### config.mk
export PLATFORM = asap7
export DESIGN_NAME = seq_divider
export DESIGN_NICKNAME = d
export VERILOG_FILES = /design/src/rtl/seq_divider.sv
export SDC_FILE = /design/constraint.sdc
export NUM_CORES = 1
export LEC_CHECK = 0
export BUFFER_PORTS_ARGS = -buffer_cell BUFx2_ASAP7_75t_R
export CORE_UTILIZATION = 50
export CORNER = BC
export CTS_BUF_LIST = BUFx2_ASAP7_75t_R BUFx4_ASAP7_75t_R BUFx8_ASAP7_75t_R
export DETAILED_ROUTE_END_ITERATION = 8
export PLACE_DENSITY = 0.71
export SLEW_MARGIN = 20
export SYNTH_ARGS = -nofsm -noshare
export SYNTH_HDL_FRONTEND = slang
export SYNTH_SLANG_ARGS = --single-unit
### constraint.sdc
# times in ps, capacitances in fF
create_clock -name clk -period 388 [get_ports clk]
set_input_delay 19.4 -clock clk [delete_from_list [all_inputs] [get_ports clk]]
set_output_delay 19.4 -clock clk [all_outputs]
set_load 0.5 [all_outputs]
### src/rtl/seq_divider.sv
// Multi-cycle restoring divider: one subtract/compare step per cycle,
// signed operands handled as magnitudes with a final sign-fix cycle.
// Divide-by-zero and signed MIN/-1 bypass the iteration entirely.
module seq_divider #(
    parameter int WIDTH = 16
) (
    input  logic             clk,
    input  logic             rst,
    input  logic             start,
    input  logic             signed_op,
    input  logic [WIDTH-1:0] dividend,
    input  logic [WIDTH-1:0] divisor,
    output logic             busy,
    output logic             done,
    output logic [WIDTH-1:0] quotient,
    output logic [WIDTH-1:0] remainder,
    output logic             div_by_zero,
    output logic             Ovfl
);

    localparam int CW = $clog2(WIDTH) + 1;
    localparam logic [WIDTH-1:0] MIN_VAL = {1'b1, {(WIDTH-1){1'b0}}};
    localparam logic [CW-1:0] LAST_STEP = CW'(WIDTH - 1);

    typedef enum logic [1:0] {
        S_IDLE,
        S_CALC,
        S_FIX,
        S_DONE
    } state_t;

    state_t state_reg, state_next;

    // Iteration state: partial remainder, shifting dividend/quotient, divisor magnitude
    logic [WIDTH-1:0] rem_reg;
    logic [WIDTH-1:0] quo_reg;
    logic [WIDTH-1:0] dvs_reg;
    logic [CW-1:0]    count_reg;
    logic             q_neg_reg;
    logic             r_neg_reg;

    // Visible results, only touched on accept, in FIX, or on reset
    logic [WIDTH-1:0] quotient_reg;
    logic [WIDTH-1:0] remainder_reg;
    logic             dbz_reg;
    logic             ovfl_reg;

    // Operand decode at the start cycle
    logic             dvd_neg, dvs_neg;
    logic [WIDTH-1:0] dvd_mag, dvs_mag;
    logic             dvs_zero, signed_ovf;

    assign dvd_neg    = signed_op & dividend[WIDTH-1];
    assign dvs_neg    = signed_op & divisor[WIDTH-1];
    // Negating MIN yields MIN, which read as unsigned is exactly its magnitude
    assign dvd_mag    = dvd_neg ? -dividend : dividend;
    assign dvs_mag    = dvs_neg ? -divisor : divisor;
    assign dvs_zero   = (divisor == '0);
    assign signed_ovf = signed_op && (dividend == MIN_VAL) && (divisor == '1);

    // One restoring step. The shifted remainder needs WIDTH+1 bits so that
    // unsigned divisors with the MSB set compare correctly; when the trial
    // succeeds the difference is below the divisor and fits in WIDTH bits.
    logic [WIDTH:0]   shifted;
    logic             trial_ok;
    logic [WIDTH-1:0] diff;
    logic [WIDTH-1:0] rem_step;
    logic [WIDTH-1:0] quo_step;

    assign shifted  = {rem_reg, quo_reg[WIDTH-1]};
    assign trial_ok = (shifted >= {1'b0, dvs_reg});
    assign diff     = shifted[WIDTH-1:0] - dvs_reg;
    assign rem_step = trial_ok ? diff : shifted[WIDTH-1:0];
    assign quo_step = {quo_reg[WIDTH-2:0], trial_ok};

    // Sign correction applied in FIX
    logic [WIDTH-1:0] q_fix, r_fix;
    assign q_fix = q_neg_reg ? -quo_reg : quo_reg;
    assign r_fix = r_neg_reg ? -rem_reg : rem_reg;

    // State register
    always_ff @(posedge clk) begin
        if (rst) begin
            state_reg <= S_IDLE;
        end else begin
            state_reg <= state_next;
        end
    end

    // Next-state logic; start is only honoured in IDLE
    always_comb begin
        state_next = state_reg;
        case (state_reg)
            S_IDLE: begin
                if (start) begin
                    if (dvs_zero || signed_ovf) begin
                        state_next = S_DONE;
                    end else begin
                        state_next = S_CALC;
                    end
                end
            end
            S_CALC: begin
                if (count_reg == LAST_STEP) begin
                    state_next = S_FIX;
                end
            end
            S_FIX:   state_next = S_DONE;
            S_DONE:  state_next = S_IDLE;
            default: state_next = S_IDLE;
        endcase
    end

    // Datapath and result registers
    always_ff @(posedge clk) begin
        if (rst) begin
            rem_reg       <= '0;
            quo_reg       <= '0;
            dvs_reg       <= '0;
            count_reg     <= '0;
            q_neg_reg     <= 1'b0;
            r_neg_reg     <= 1'b0;
            quotient_reg  <= '0;
            remainder_reg <= '0;
            dbz_reg       <= 1'b0;
            ovfl_reg      <= 1'b0;
        end else begin
            case (state_reg)
                S_IDLE: begin
                    if (start) begin
                        dbz_reg  <= 1'b0;
                        ovfl_reg <= 1'b0;
                        if (dvs_zero) begin
                            quotient_reg  <= '1;
                            remainder_reg <= dividend;
                            dbz_reg       <= 1'b1;
                        end else if (signed_ovf) begin
                            quotient_reg  <= MIN_VAL;
                            remainder_reg <= '0;
                            ovfl_reg      <= 1'b1;
                        end else begin
                            rem_reg   <= '0;
                            quo_reg   <= dvd_mag;
                            dvs_reg   <= dvs_mag;
                            count_reg <= '0;
                            q_neg_reg <= dvd_neg ^ dvs_neg;
                            r_neg_reg <= dvd_neg;
                        end
                    end
                end
                S_CALC: begin
                    rem_reg   <= rem_step;
                    quo_reg   <= quo_step;
                    count_reg <= count_reg + CW'(1);
                end
                S_FIX: begin
                    quotient_reg  <= q_fix;
                    remainder_reg <= r_fix;
                end
                default: ;
            endcase
        end
    end

    assign busy        = (state_reg != S_IDLE);
    assign done        = (state_reg == S_DONE);
    assign quotient    = quotient_reg;
    assign remainder   = remainder_reg;
    assign div_by_zero = dbz_reg;
    assign Ovfl        = ovfl_reg;

endmodule

==> results.sh <==
export IMPL_startpoint="rem_reg[5]"
export IMPL_rsz0062_at_grt="no"
export IMPL_finalSetupViolations=0
export IMPL_htree_num_levels=3
export IMPL_overflow=0
export IMPL_avgViaCountPerCell=7.874
export IMPL_synth_most_common_cell="DFFHQNx1"
export IMPL_finClkSkew_ps=2.813
export IMPL_synth_warnings=1
export IMPL_gr_usage_m3_pct=18.89
export IMPL_fin_setup_tns_ps=0
export IMPL_via_count=7197
export IMPL_status="complete, no violations"
export IMPL_ys_async_sr_fraction_pct=0
export IMPL_post_drt_wl_per_cell_um=2.229
export IMPL_antenna_left=0
export IMPL_die_area_um2=250.0
export IMPL_fillers=982
export IMPL_drtIter0Drc=311
export IMPL_synth_common_cells="91 x DFFHQNx1, 80 x INVx1, 75 x AO21x1, 60 x XNOR2x2, 54 x NAND2x1"
export IMPL_area_growth_pct=7.017
export IMPL_clk_pin_slew_ps=20
export IMPL_netlist_area_leader_share_pct=27.82
export IMPL_synth_fp_nets=806
export IMPL_io_buffers=71
export IMPL_final_nets=847
export IMPL_initial_core_util_pct=51.31
export IMPL_finalHoldViolations=0
export IMPL_yosys_area_top_type="DFFHQNx1"
export IMPL_top_usage_layer="M2"
export IMPL_clock_path_buffers=2
export IMPL_synth_cell_area_um2=95.38
export IMPL_first_pass_iters=4
export IMPL_die_width_um=15.81
export IMPL_cts_inserted_buffers=9
export IMPL_cts_sinks=91
export IMPL_diodes=0
export IMPL_ios=72
export IMPL_ys_types=36
export IMPL_relSlewSlack_pct=60.05
export IMPL_cap_violations=0
export IMPL_worstSetupPathType="reg -> reg"
export IMPL_slew_violations=0
export IMPL_gr_usage_m2_pct=24.52
export IMPL_r2r_start="rem_reg[5]"
export IMPL_totalWireLength_um=2037
export IMPL_hp_start="dividend[2]"
export IMPL_critPathArrivalTime_ps=354
export IMPL_powerDensity_mw_per_mm2=9001
export IMPL_timing_fmax_ghz=3.187
export IMPL_critical_path_max_fanout=24
export IMPL_irDropWorstVdd_v=0.003501
export IMPL_hpwlAfterDp_um=1550
export IMPL_syn_avg_cell_area_um2=0.1240
export IMPL_grt_pass1_vias=6535
export IMPL_drive_gt1_share_pct=38.21
export IMPL_power_frac_comb_pct=32.8
export IMPL_grt_pass1_wl_um=3205
export IMPL_die_h_um=15.81
export IMPL_drc=0
export IMPL_clock_latency_ps=49
export IMPL_switching_power_w=0.0002983
export IMPL_clkPwrFrac_pct=23.2
export IMPL_p_leak_nw=68.65
export IMPL_tightest_slew_ps=127.8
export IMPL_switching_share_pct=32.47
export IMPL_period_minus_slack_ps=313.8
export IMPL_grtUsageTotal_pct=9.904
export IMPL_synth_seq_cells=91
export IMPL_place_congestion=0.5753
export IMPL_cts_tree="built"
export IMPL_grt_max_degree=35
export IMPL_synth_area_leaders="DFFHQNx1 28%, XNOR2x2 10%, AO21x1 6.9%, OA211x2 6.2%, NAND2x1 5.0%"
export IMPL_use_m4_pct=2.846
export IMPL_ctsRootBufferMaster="BUFx4"
export IMPL_multi_input_area_um2=61.57
export IMPL_placementRows=50
export IMPL_cp_data_required_time_ps=428
export IMPL_p_int_w=0.0006204
export IMPL_p_seq_share_pct=44.0
export IMPL_min_delay_path_class="in -> reg"
export IMPL_min_period_over_period_pct=80.88
export IMPL_cp_end_kind="flop"
export IMPL_coreArea_um2=185.9
export IMPL_ys_flop_type="DFFHQNx1"
export IMPL_syn_inst=769
export IMPL_seq_area_frac_synth_pct=27.82
export IMPL_start_kind="flop"
export IMPL_post_route_util_pct=54.91
export IMPL_regArea_um2=26.54
export IMPL_cts_resized_gates=0
-- cells by family (layout without fill, tap and decap cells) --
group / count (synthesis) / after routing / synth area share, %
buffers and inverters: 130 / 175 / 7.628
AOI/OAI and AO/OA: 251 / 251 / 30.14
adders and majority gates: 5 / 5 / 0.7643
xor gates and xnor gates: 77 / 77 / 12.95
and+or+nand+nor: 215 / 215 / 20.70
DFF: 91 / 91 / 27.82
-- routing by layer --
layer	vias up	routed length (µm)
M1	2792	-
M2	3870	783
M3	489	963
M4	46	246
M5	0	44
M6	0	0
M7	-	0
-- worst max-delay path, stage by stage, from the launching register on --
cell and delay [ps]:
DFFHQNx1 62, XNOR2x2 36, AND2x2 18, OA211x2 25
OA211x2 28, NOR2x1 17, OA211x2 28, OR3x1 13
BUFx3 32, OR3x1 20, AO32x1 18
-- cell type report --
class                           count  share of cell area [%]
Timing Repair Buffer               80                   5.813
Sequential cell                    91                   26.00
Clock inverter                      3                  0.2714
Tap cell                          100                   2.857
Inverter                           80                   3.428
Clock buffer                       12                   1.314
Multi-Input combinational cell    548                   60.32
-- timing repair --
item,4_1_cts,5_1_grt
hold buffers,1,1
hold endpoints to repair,1,1
setup buffers,0,0
-- power groups by stage --
| stage | clock network, W | registers [W] | logic, W |
|---|---|---|---|
| 2_1_floorplan | 0 | 0.000408 | 0.000271 |
| 3_3_place_gp | 0 | 0.000417 | 0.000296 |
| 3_5_place_dp | 0 | 0.000418 | 0.000299 |
| 4_1_cts | 0.000214 | 0.000404 | 0.000300 |
| 5_1_grt | 0.000223 | 0.000406 | 0.000312 |
| 6_report | 0.000213 | 0.000404 | 0.000302 |
-- final timing paths --
kind | endpoint | slack [ps] | cells after the start
worst max-delay path | rem_reg[0] | 74 | 10
worst min-delay path | remainder[2] | 3 | 3
worst max register to register | rem_reg[0] | 74 | 10
worst min register to register | quotient[9] | 40 | 1
-- metrics by stage --
step / total power [W] / worst slack (ps) / instance area, µm² / std cells / hold WS [ps]
2_1_floorplan: 0.0006794 / 94.19 / 95.38 / 769 / 30.48
3_3_place_gp: 0.0007131 / 43.09 / 100.3 / 897 / 40.29
3_5_place_dp: 0.0007166 / 36.53 / 100.3 / 897 / 40.00
4_1_cts: 0.0009181 / 78.11 / 102.0 / 913 / 0.03871
5_1_grt: 0.0009409 / 68.56 / 102.1 / 914 / 0.3805
6_report: 0.0009187 / 74.20 / 102.1 / 914 / 2.646
-- cells in the final DEF (no fill, tap or decap), drive strengths merged --
cell    count
AND4       10
AO22        3
FA          1
AO21       75
XNOR2      60
OR5         5
AOI21       8
INV        83
XOR2       17
OR2        12
AND3       40
OA211      51
AOI22       1
OA21       33
AO32       18
OA222       1
AO221      16
NOR3        2
OAI21      18
AND2       30
OR4         3
AOI211     26
OAI22       1
DFFHQN     91
OR3        34
MAJ         4
AND5        3
NOR2       20
NAND2      56
BUF        92
Note: power is estimated with default switching activity, not from simulation.
